$ cat src/rtl/instr_fetch_unit.sv
// Instruction fetch unit: one outstanding request to instruction memory, delivers
// fetched words to IF/ID with stall hold, flush discard and a delivered-word counter.
module instr_fetch_unit #(
  parameter logic [31:0] RESET_INSTR = 32'h0000_0000
) (
  input  logic        clock__i,
  input  logic        reset_n__i,
  input  logic [31:0] address__i,
  input  logic        stall__i,
  input  logic        flush__i,
  input  logic        mem_ready__i,
  input  logic        mem_rvalid__i,
  input  logic [31:0] mem_rdata__i,
  output logic        mem_req__o,
  output logic [31:0] mem_addr__o,
  output logic        pcWrite__o,
  output logic [31:0] instruction__o,
  output logic [31:0] pc__o,
  output logic        valid__o,
  output logic [31:0] fetch_count__o
);

  typedef enum logic [2:0] {IDLE, REQ, WAIT, HOLD, DRAIN} state_t;

  state_t      state_q, state_d;
  logic [31:0] addr_q, pc_q, instr_q, fetch_cnt_q;
  logic        valid_q;
  logic        req, pc_write, load_instr, latch_pc, cnt_inc, clr_valid;

  always_comb begin
    state_d    = state_q;
    req        = 1'b0;
    pc_write   = flush__i;
    load_instr = 1'b0;
    latch_pc   = 1'b0;
    cnt_inc    = 1'b0;
    clr_valid  = 1'b0;
    case (state_q)
      IDLE: state_d = REQ;
      REQ: begin
        req = 1'b1;
        // A grant coinciding with a flush still leaves a response in flight.
        if (mem_ready__i) begin
          latch_pc = !flush__i;
          state_d  = flush__i ? DRAIN : WAIT;
        end
      end
      WAIT: begin
        if (flush__i) begin
          state_d = mem_rvalid__i ? REQ : DRAIN;
        end else if (mem_rvalid__i) begin
          load_instr = 1'b1;
          if (stall__i) begin
            state_d = HOLD;
          end else begin
            pc_write = 1'b1;
            cnt_inc  = 1'b1;
            state_d  = REQ;
          end
        end
      end
      HOLD: begin
        if (flush__i) begin
          state_d = REQ;
        end else if (!stall__i) begin
          pc_write  = 1'b1;
          cnt_inc   = 1'b1;
          clr_valid = 1'b1;
          state_d   = REQ;
        end
      end
      DRAIN: begin
        if (!flush__i && mem_rvalid__i) state_d = REQ;
      end
      default: state_d = IDLE;
    endcase
  end

  always_ff @(posedge clock__i or negedge reset_n__i) begin
    if (!reset_n__i) begin
      state_q     <= IDLE;
      addr_q      <= '0;
      pc_q        <= '0;
      instr_q     <= RESET_INSTR;
      valid_q     <= 1'b0;
      fetch_cnt_q <= '0;
    end else begin
      state_q <= state_d;
      if (req)      addr_q <= address__i;
      if (latch_pc) pc_q   <= address__i;
      if (flush__i) begin
        instr_q <= RESET_INSTR;
        valid_q <= 1'b0;
      end else if (load_instr) begin
        instr_q <= mem_rdata__i;
        valid_q <= 1'b1;
      end else if (clr_valid) begin
        valid_q <= 1'b0;
      end
      fetch_cnt_q <= fetch_cnt_q + {31'd0, cnt_inc};
    end
  end

  // Address is live while requesting, otherwise the last requested value.
  assign mem_req__o     = req;
  assign mem_addr__o    = req ? address__i : addr_q;
  assign pcWrite__o     = pc_write;
  assign instruction__o = instr_q;
  assign pc__o          = pc_q;
  assign valid__o       = valid_q;
  assign fetch_count__o = fetch_cnt_q;

endmodule
$ cat config.mk
export PLATFORM = asap7
export DESIGN_NAME = instr_fetch_unit
export DESIGN_NICKNAME = d
export VERILOG_FILES = /design/src/rtl/instr_fetch_unit.sv
export SDC_FILE = /design/constraint.sdc
export NUM_CORES = 1
export LEC_CHECK = 0
export ABC_AREA = 0
export BUFFER_PORTS_ARGS = -buffer_cell BUFx2_ASAP7_75t_R
export CAP_MARGIN = 0
export CORE_ASPECT_RATIO = 0.75
export CORE_MARGIN = 2.5
export CORE_UTILIZATION = 55
export CORNER = TC
export CTS_BUF_LIST = BUFx8_ASAP7_75t_R
export DETAILED_ROUTE_END_ITERATION = 10
export GPL_TIMING_DRIVEN = 0
export PLACE_DENSITY = 0.88
export SLEW_MARGIN = 10
export SYNTH_ARGS = -nofsm -noshare
export SYNTH_HDL_FRONTEND = slang
export SYNTH_SLANG_ARGS = --single-unit
$ cat constraint.sdc
# times in ps, capacitances in fF
create_clock -name clock__i -period 350 [get_ports clock__i]
set_input_delay 70 -clock clock__i [delete_from_list [all_inputs] [get_ports clock__i]]
set_output_delay 70 -clock clock__i [all_outputs]
set_load 5 [all_outputs]
Word-level counts from Yosys, hierarchy flattened
Cells that the tools add are included.
Widths: inputs -> output; s select.
- add/subtract/negate cells: 1
- multiply operators: 0
- divide/modulo/power cells: 0
- $lt $le $gt $ge: 0
- equality and inequality tests: 8
- shift-type cells: 0
- multiplexer cells: 31
- bitwise gates (word level): 0
- reduce and logical (&&, ||, !) cells: 6
- operators by type and width (operator ; number):
    $mux 32 ; 3
    $add 32x1->32 ; 1
    $mux 3 ; 8
    $mux 1 ; 16
    $pmux 3 s5 ; 1
    $eq 3x2->1 const B ; 2
    $ne 3x3->1 const B ; 2
    $ne 2x2->1 const B ; 2
    $pmux 1 s2 ; 2
    $reduce_and 4->1 ; 1
    $eq 3x1->1 const B ; 1
    $eq 3x3->1 const B ; 1
    $logic_not 3->1 ; 1
    $reduce_bool 3->1 ; 1
    $mux 2 ; 1
    $reduce_bool 2->1 ; 1
    $logic_and 1x1->1 ; 1
    $logic_not 1->1 ; 1
- bits in registers: 132
- latch bits: 0
- RAM bits: 0
- bits in read-only memories: 0
- input bits: 70
- output and inout bits: 131
- logic and storage cells: 52
- memories: 0

Logic depth before layout (Yosys ltp)
Gate-level depths: netlist of the first run.
- word-level depth: 6
- mapped depth: 8

Least setup slack after synthesis of the first run
No wires, ideal clock.
- kind: register -> output
- from: reg state_q[1]
- to: out mem_addr__o[13]
- data arrival time: 259.4 ps
- slack: 20.6 ps
- stages on the path, launching flop included: 7
- path buffers: 2
- cells stage by stage: DFFASRHQNx1 INVx2 OR3x1 BUFx2 BUFx2 NAND2x1 OA21x2
- longest elaborated chain between the ends: 3
- ends and longest elaborated chain (item ; line ; source):
    start, declared ; 25 ; state_t state_q, state_d;
    start signal, assigned ; 88 ; state_q <= state_d;
    $eq 3x1->1 ; 38 ; case (state_q)
    $mux 1 ; 38 ;
    $mux 32 ; n/a ;
    end, declared ; 15 ; output logic [31:0] mem_addr__o,
Every way passes these cells.

Final worst setup path of the first run
- from: reg state_q[1]
- to: out mem_addr__o[24]
Same word-level chain as after synthesis.

==> metrics.md, run 1 <==
| Metric | Value |
|---|---|
| Clk network pwr share | `0.155` |
| Clock net sink count | `132` |
| Total of max-cap violations | `0` |
| Sequential fraction of the synthesis area | `0.5612` |
| Routed Antenna Nets | `0` |
| Max-slew headroom | `0.7251` |
| Setup crit end kind | `primary output` |
| Most common cell in the synthesized netlist | `DFFASRHQNx1` |
| Iter 0 DRT Violations | `approximately 210` |
| Tcrit/Tclk final | `1.081` |
| Synth Warn # | `1` |
| CTS tree | `built` |
| Worst-margin pin slew | `between 80 and 90 ps` |
| Die area | `315.7 um^2` |
| Required time worst endpoint | `280 ps` |
| Sequential power share | `0.296` |
| Lkg Pwr | `91.39 nW` |
| M4 wire length | `372 um` |
| Comb pwr share | `0.549` |
| Reg2reg end | `fetch_count__o[17]$_DFF_PN0_` |
| Post-synth cell types | `24` |
| CTS buffer count | `17` |
| Avg Inst Size Synth | `0.1548 um^2` |
| CTS H-tree lvls | `4` |
| Overall power | `around 2.3 mW` |
| Commonest cells post-synth | `DFFASRHQNx1, INVx1, OA21x2` |
| WL/cell | `2.244 um` |
| Synth area leader | `DFFASRHQNx1` |
| Failing checks | `negative setup slack` |
| Finished Cell Area | `121.8 um^2` |
| Routed WL | `2338 um` |
| Residual DRC | `0` |
| Io pins | `~200` |
| Fin worst setup slack | `-28.49 ps` |
| RSZ-0062 raised after global routing | `yes` |
| P&R area growth vs syn | `36.58%` |
| Sw power | `0.9161 mW` |
| Synth area leaders | `DFFASRHQNx1, OA21x2, XNOR2x2` |
| Synth async-reset ratio | `1.000` |
| Synth top area share | `0.5612` |
| Mapped Cells | `576` |
| Status | `finished with violations` |
| Critical Path Start Type | `flip-flop` |
| Row count | `40` |
| Chip width | `19.70 um` |
| Vias in the first global route | `~6300` |
| M2 wire length | `719 um` |
| Clk Latency, worst-skew pair | `64 ps` |
| Peak supply drop | `10.58 mV` |
| Initial DRT Pass Iterations | `4` |
| Pre-CTS setup slack | `-23.13 ps` |
| Gr ovfl total | `0` |
| Worst R2R Path Depth | `5` |
| Post-DP HPWL | `1822 um` |
| Uppermost layer routed | `M5` |
| Clock transition at path regs | `16 ps` |
| Setup violators final | `32` |
| Gr usage total | `0.08779` |
| Total number of vias | `about 7000` |
| Largest net degree at the start of global routing | `54` |
| Routability cong. | `between 0.5 and 0.6` |
| Hold_buf cts | `0` |
| IO Port Bufs | `199` |
| CTS root buf | `BUFx8` |
| Antenna Cells | `0` |
| Hold Path Class | `in -> async` |
| Fmax | `2642 MHz` |
| Ratio of cells with drive above 1 in the final layout | `0.4168` |
| Power per cell area | `between 15000 and 20000 mW/mm^2` |
| Tmin final | `between 300 and 400 ps` |
| Critical path peak fanout | `10` |
| Sw Ratio | `0.4066` |
| Placed cell areas | `112.6 um^2` |
| CP arrival | `308 ps` |
| Cell Area, Synth | `between 80 and 90 um^2` |
| Flop-to-flop setup slack | `32 ps` |
| P_int | `around 1.3 mW` |
| Worst r2r src | `fetch_count__o[6]$_DFF_PN0_` |
| Clock skew | `4.602 ps` |
| Via density | `approximately 6.6` |
| Final hold violation count | `0` |
| FF+latch count, synth | `132` |
| Wire length on M3 | `between 1000 and 1500 um` |
| Top_reg_cell synth | `DFFASRHQNx1` |
| # nets final | `about 1000` |
| Largest buffer count on any clock path | `2` |
| Critical path type | `reg -> out` |
| Die height | `between 15 and 20 um` |
| First-pass GRT wire length | `3488 um` |
| Initial Util | `0.5641` |
| Max Slew Vio Count | `0` |
| Setup TNS | `-762.4 ps` |
| Core area | `158.0 um^2` |
worst max path at each step:
stage | cells after the start | from | slack [ps] | to
2_1_floorplan | 6 | state_q[1]$_DFFE_PN0P_ | 21 | mem_addr__o[13]
3_3_place_gp | 7 | state_q[1]$_DFFE_PN0P_ | -23 | mem_addr__o[15]
3_5_place_dp | 7 | state_q[1]$_DFFE_PN0P_ | -23 | mem_addr__o[15]
4_1_cts | 7 | state_q[1]$_DFFE_PN0P_ | -24 | mem_addr__o[15]
5_1_grt | 7 | state_q[1]$_DFFE_PN0P_ | -36 | mem_addr__o[17]
6_report | 7 | state_q[1]$_DFFE_PN0P_ | -28 | mem_addr__o[24]
routing by layer:
layer,track usage,up-vias
M1,-,2462
M2,0.1757,3687
M3,0.1636,555
M4,0.05755,135
M5,0.03803,0
M6,0,0
M7,0,-
critical path, stage by stage, from the launching register on:
cell,delay [ps]
DFFASRHQNx1,76
INVx2,15
OR3x2,45
BUFx6f,26
BUFx12f,21
NAND2x1,11
OA21x2,27
BUFx6f,20
cells in the final DEF, fill, tap and decap left out, drive strengths merged:
cell,netlist,routed
AND2,4,4
AND3,5,5
AND4,1,1
AO21,37,37
AO32,1,1
BUF,29,272
DFFASRHQN,132,132
INV,104,116
NAND2,34,34
NOR2,36,36
OA21,68,68
OA211,3,3
OAI21,34,34
OR2,5,5
OR3,20,20
OR4,20,20
OR5,10,10
TIEHI,1,132
XNOR2,32,32
layout make-up:
class,count,area [um^2]
Sequential cell,132,50.04
Multi-Input combinational cell,310,32.54
Tap cell,80,2.333
Clock buffer,18,3.149
Timing Repair Buffer,225,19.58
Fill cell,773,36.28
Inverter,104,4.578
Buffer,29,2.974
Clock inverter,12,0.8019
Tie cell,132,5.774
power groups by stage:
stage | combinational (mW) | clock, mW | sequential, mW
after floorplan | 0.723 | 0 | 0.664
after global placement | 0.989 | 0 | 0.673
after detailed placement | 1.00 | 0 | 0.675
after CTS | 1.21 | 0.352 | 0.666
after global routing | 1.29 | 0.366 | 0.674
final | 1.24 | 0.349 | 0.666
kinds of logic after synthesis:
family / synth area share
xor gates and xnor gates: 0.05805
DFF: 0.5612
AOI/OAI and AO/OA: 0.1639
and+or+nand+nor: 0.1397
other: 0.0004906
buffers and inverters: 0.07670
state kept, by name, summed over array words and instances, names as in the netlist:
name and cells:
addr_q 32, valid__o 1, fetch_count__o 32, state_q 3
pc__o 32, instruction__o 32
per-stage QoR:
stage               hold WS (ps)  cells  utilization
floorplan                  48.84    707            -
global placement           66.62    986       0.7069
detailed placement         67.21    988       0.7126
CTS                        22.21   1036       0.7655
global route               20.09   1042       0.7705
finish                     20.74   1042       0.7705
what timing repair did:
item / CTS / global route
pin swaps: 1 / 2
setup buffers: 15 / 6
gates cloned: 3 / 0
setup endpoints to repair: 32 / 32
gates resized for setup: 107 / 9
(Power assumes the default switching activity.)
==> inputs of run 2 (changes only) <==
- PLACE_DENSITY: 0.88 -> not set
- PLACE_DENSITY_LB_ADDON: not set -> 0.25
==> run 2 against run 1 <==
Effect of this change:
- the flow still finishes with violations (negative setup slack)
- total power down 2.6%
- clock skew barely moved
- first-iteration DRC count shrank 38%
- via count rose by 0.25%
- die area is the same
- sequential cell count unchanged
- critical path type unchanged
- largest power group unchanged
==> metrics.md, run 2 (synthesis gave the netlist of run 1 again) <==
| Metric | Value |
|---|---|
| Fmax | `2768 MHz` |
| Chip width | `19.70 um` |
| P&R area growth vs syn | `35.31%` |
| Sequential power share | `0.302` |
| Comb pwr share | `0.529` |
| CTS buffer count | `17` |
| Io pins | `approximately 200` |
| Worst-margin pin slew | `78.31 ps` |
| # nets final | `between 1000 and 1500` |
| Max-slew headroom | `0.7553` |
| CP arrival | `approximately 290 ps` |
| Hold_buf cts | `0` |
| Lkg Pwr | `89.75 nW` |
| Peak supply drop | `10.14 mV` |
| Critical Path Start Type | `flip-flop` |
| WL/cell | `approximately 2.2 um` |
| Routability cong. | `around 0.55` |
| CTS H-tree lvls | `4` |
| Max Slew Vio Count | `0` |
| Placed cell areas | `112.8 um^2` |
| Final hold violation count | `0` |
| Worst R2R Path Depth | `5` |
| Required time worst endpoint | `~280 ps` |
| Total number of vias | `about 7000` |
| Antenna Cells | `0` |
| Largest net degree at the start of global routing | `between 40 and 50` |
| Residual DRC | `0` |
| Gr ovfl total | `0` |
| Hold Path Class | `in -> async` |
| Ratio of cells with drive above 1 in the final layout | `0.4073` |
| Status | `finished with violations` |
| RSZ-0062 raised after global routing | `yes` |
| Clock net sink count | `132` |
| Flop-to-flop setup slack | `32 ps` |
| Tcrit/Tclk final | `1.032` |
| Clock transition at path regs | `15 ps` |
| Largest buffer count on any clock path | `2` |
| M2 wire length | `just over 700 um` |
| Clock skew | `4.574 ps` |
| Fill cells | `around 750` |
| Failing checks | `negative setup slack` |
| Reg2reg end | `fetch_count__o[25]$_DFF_PN0_` |
| Critical path type | `reg -> out` |
| Finished Cell Area | `120.6 um^2` |
| Wire length on M3 | `about 1100 um` |
| Setup violators final | `32` |
| M4 wire length | `353 um` |
| Clk Latency, worst-skew pair | `between 60 and 70 ps` |
| Die height | `16.03 um` |
| Gr usage total | `0.08700` |
| Critical path peak fanout | `10` |
| Core area | `158.0 um^2` |
| Pre-CTS setup slack | `-24.33 ps` |
| Sw Ratio | `0.4090` |
| Commonest cells after routing, fill and taps aside | `BUFx2, DFFASRHQNx1, TIEHIx1, INVx1, OA21x2` |
| Initial DRT Pass Iterations | `4` |
| Initial Util | `0.5641` |
| Setup crit end kind | `primary output` |
| IO Port Bufs | `~200` |
| CTS tree | `built` |
| Power per cell area | `roughly 18000 mW/mm^2` |
| First-pass GRT wire length | `~3500 um` |
| Die area | `315.7 um^2` |
| Clk network pwr share | `0.169` |
| Iter 0 DRT Violations | `129` |
| P_int | `1.297 mW` |
| Commonest non-fill, non-tap cell in the layout | `BUFx2` |
| Tmin final | `361.3 ps` |
| Row count | `40` |
| Via density | `6.624` |
| Post-DP HPWL | `1813 um` |
| Worst r2r src | `fetch_count__o[6]$_DFF_PN0_` |
| Total of max-cap violations | `0` |
| CTS root buf | `BUFx8` |
| Vias in the first global route | `6479` |
| Fin worst setup slack | `-11.31 ps` |
| Routed Antenna Nets | `0` |
| Routed WL | `2307 um` |
| Sw power | `0.8979 mW` |
[run 2: changes by cell type in the layout (fill, tap and decap cells not counted), sizes merged]
cell and change:
BUF -7
[run 2: per-layer routing]
metal	up-vias	track usage
M7	-	0
M6	0	0
M5	2	0.03665
M4	132	0.05742
M3	562	0.1664
M2	3714	0.1694
M1	2446	-
[run 2: critical path: stages (launching register included)]
cell,delay (ps)
DFFASRHQNx1,63
INVx2,11
OR3x2,43
BUFx6f,26
BUFx12f,21
NAND2x1,12
OA21x2,26
BUFx6f,20
[run 2: worst max path at each step]
stage,depth (start not counted),start,end
final,7,state_q[1]$_DFFE_PN0P_,mem_addr__o[28]
after global routing,7,state_q[2]$_DFFE_PN0P_,mem_addr__o[25]
after CTS,7,state_q[2]$_DFFE_PN0P_,mem_addr__o[25]
after detailed placement,7,state_q[1]$_DFFE_PN0P_,mem_addr__o[15]
after global placement,7,state_q[1]$_DFFE_PN0P_,mem_addr__o[13]
after floorplan,6,state_q[1]$_DFFE_PN0P_,mem_addr__o[13]
[run 2: layout make-up]
| class | count | area, um^2 | share of cell area |
|---|---|---|---|
| Sequential cell | 132 | 50.04 | 0.4148 |
| Multi-Input combinational cell | 310 | 32.37 | 0.2683 |
| Timing Repair Buffer | 216 | 18.39 | 0.1524 |
| Tie cell | 132 | 5.774 | 0.04786 |
| Inverter | 104 | 4.578 | 0.03795 |
| Clock buffer | 20 | 3.499 | 0.02901 |
| Buffer | 29 | 2.887 | 0.02393 |
| Tap cell | 80 | 2.333 | 0.01934 |
| Clock inverter | 12 | 0.7727 | 0.006406 |
[run 2: per-stage QoR]
| step | power (mW) | TNS, ps | instances | util | hold slack [ps] |
|---|---|---|---|---|---|
| detailed placement | 1.674 | -435.7 | 989 | 0.7139 | 67.07 |
| finish | 2.195 | -267.8 | 1035 | 0.7633 | 15.06 |
| floorplan | 1.387 | 0 | 707 | - | 48.84 |
| global placement | 1.658 | -315.0 | 986 | 0.7069 | 66.96 |
| global route | 2.267 | -594.3 | 1035 | 0.7633 | 11.00 |
| CTS | 2.192 | -371.2 | 1031 | 0.7607 | 14.99 |
[run 2: what timing repair did]
item | 4_1_cts | 5_1_grt
cloned | 2 | 0
setup buffers | 8 | 4
endpoints found under the setup margin | 32 | 32
gates resized for setup | 91 | 1
pin swaps | 1 | 1
[run 2: power by group through the flow]
stage / clock network (mW) / registers (mW) / logic [mW]
floorplan: 0 / 0.664 / 0.723
global placement: 0 / 0.674 / 0.985
detailed placement: 0 / 0.676 / 0.999
CTS: 0.374 / 0.663 / 1.16
global route: 0.389 / 0.671 / 1.21
finish: 0.371 / 0.664 / 1.16
==> inputs of run 3 (changes only) <==
- CELL_PAD_IN_SITES_DETAIL_PLACEMENT: not set -> 2
- CELL_PAD_IN_SITES_GLOBAL_PLACEMENT: not set -> 2
- CORE_UTILIZATION: 55 -> 36
==> run 3 against run 2 <==
Effect of this change:
- the flow still finishes with violations (negative setup slack)
- count of clock-buffer cells in the layout stayed put
- global-route usage is 1.0 points lower
- die area is 37% higher
- clock skew is 0.32 ps lower
- wire length is 20% higher
- first-iteration DRC count is 40% higher
- final cell count is 1.7% higher
==> metrics.md, run 3 (synthesis gave the netlist of run 1 again) <==
| Metric | Value |
|---|---|
| Total number of vias | `a little under 7000` |
| Total of max-cap violations | `0` |
| Tmin final | `365.8 ps` |
| Routed WL | `2775 um` |
| Critical path peak fanout | `6` |
| Worst r2r src | `fetch_count__o[16]$_DFF_PN0_` |
| WL/cell | `2.635 um` |
| CTS root buf | `BUFx8` |
| Core area | `around 240 um^2` |
| Initial Util | `0.3725` |
| Routability cong. | `0.5545` |
| Util after Layout | `0.5101` |
| Largest net degree at the start of global routing | `55` |
| RSZ-0062 raised after global routing | `yes` |
| Ratio of cells with drive above 1 in the final layout | `0.4126` |
| Clock net sink count | `132` |
| Max-slew headroom | `0.7113` |
| Failing checks | `negative setup slack` |
| Die height | `18.63 um` |
| Hold_buf cts | `0` |
| Tcrit/Tclk final | `1.045` |
| Lkg Pwr | `91.30 nW` |
| CP arrival | `296 ps` |
| Placed cells | `1006` |
| Gr ovfl total | `0` |
| Die area | `431.6 um^2` |
| Clk Latency, worst-skew pair | `64 ps` |
| Final hold violation count | `0` |
| Setup TNS | `-346.1 ps` |
| Io pins | `201` |
| Peak supply drop | `approximately 4.7 mV` |
| M4 wire length | `337 um` |
| First-pass GRT wire length | `4085 um` |
| Residual DRC | `0` |
| P&R area growth vs syn | `36.92%` |
| # nets final | `a little over 1000` |
| Wire length on M3 | `1296 um` |
| Iter 0 DRT Violations | `approximately 180` |
| Initial DRT Pass Iterations | `3` |
| Setup violators final | `32` |
| Clock transition at path regs | `15 ps` |
| Critical Path Start Type | `flip-flop` |
| Clock skew | `4.252 ps` |
| Fin worst setup slack | `-15.75 ps` |
| IO Port Bufs | `199` |
| Power per cell area | `18500 mW/mm^2` |
| Hold Path Class | `in -> async` |
| Antenna Cells | `0` |
| Vias in the first global route | `6798` |
| CTS buffer count | `17` |
| Largest buffer count on any clock path | `2` |
| CTS tree | `built` |
| Flop-to-flop setup slack | `30 ps` |
| Max Slew Vio Count | `0` |
| Setup crit end kind | `primary output` |
| Routed Antenna Nets | `0` |
| Chip width | `23.17 um` |
| Gr usage total | `0.07657` |
| Status | `finished with violations` |
| Final non-filler cell total | `roughly 1100` |
| Worst-margin pin slew | `92.38 ps` |
| M2 wire length | `~960 um` |
| Via density | `6.409` |
| Fill cells | `1572` |
| CTS H-tree lvls | `4` |
| Required time worst endpoint | `280 ps` |
| Commonest cells after routing, fill and taps aside | `BUFx2, DFFASRHQNx1, TIEHIx1, INVx1, OA21x2` |
| Worst R2R Path Depth | `5` |
| Row count | `49` |
| Post-DP HPWL | `2136 um` |
| Fmax | `2734 MHz` |
| Commonest non-fill, non-tap cell in the layout | `BUFx2` |
| Reg2reg end | `fetch_count__o[30]$_DFF_PN0_` |
| Critical path type | `reg -> out` |
## run 3: cell count changes in the layout (fill, tap and decap cells not counted), sizes merged
cell,change
BUF,+3
INV,-3
## run 3: layout make-up
type,count,area (um^2),area share
sequential,132,50.04,0.4099
multi-input combinational,310,32.66,0.2675
timing repair buffer,219,19.11,0.1566
tie,132,5.774,0.04730
inverter,104,4.578,0.03750
clock buffer,20,3.499,0.02866
buffer,29,3.062,0.02508
tap,98,2.858,0.02341
clock inverter,9,0.4957,0.004061
## run 3: worst max-delay path by stage
stage	slack (ps)	endpoint	depth (start not counted)	from
after global placement	-22	mem_addr__o[22]	7	state_q[1]$_DFFE_PN0P_
after detailed placement	-33	mem_addr__o[15]	7	state_q[1]$_DFFE_PN0P_
after CTS	-18	mem_addr__o[13]	7	state_q[2]$_DFFE_PN0P_
after global routing	-27	mem_addr__o[17]	7	state_q[1]$_DFFE_PN0P_
after floorplan	21	mem_addr__o[13]	6	state_q[1]$_DFFE_PN0P_
final	-16	mem_addr__o[19]	7	state_q[1]$_DFFE_PN0P_
## run 3: metrics by stage
step                      worst slack (ps)  power [mW]  hold WS (ps)  instance area, um^2
after floorplan                      20.58       1.387         48.84                94.89
after global placement              -22.36       1.669         66.95                112.3
after detailed placement            -32.50       1.690         67.51                113.2
after CTS                           -18.23       2.195         17.35                120.1
after global routing                -27.05       2.341         13.87                122.1
final                               -15.75       2.259         16.93                122.1
## run 3: critical path, cell delays in order (launching register included)
cell	delay (ps)
DFFASRHQNx1	64
INVx2	12
OR3x2	42
BUFx6f	27
BUFx12f	22
NAND2x1	13
OA21x2	27
BUFx6f	20
## run 3: routing by layer
layer / share of wire / track usage / vias to the layer above
M7: 0 / 0 / -
M5: 0.066 / 0.03435 / 0
M3: 0.47 / 0.1457 / 396
M4: 0.12 / 0.04966 / 129
M6: 0 / 0 / 0
M1: - / - / 2449
M2: 0.35 / 0.1482 / 3775
## run 3: power by group
group	internal, mW	switching, mW	leakage (nW)
Sequential	0.577	0.0934	22.1
Combinational	0.561	0.668	64.1
Clock	0.198	0.162	5.18
## run 3: timing repair
item / CTS / global route
pin swaps: 1 / 3
gates cloned: 1 / 2
endpoints found under the setup margin: 32 / 32
setup buffers: 8 / 7
gates resized for setup: 90 / 26
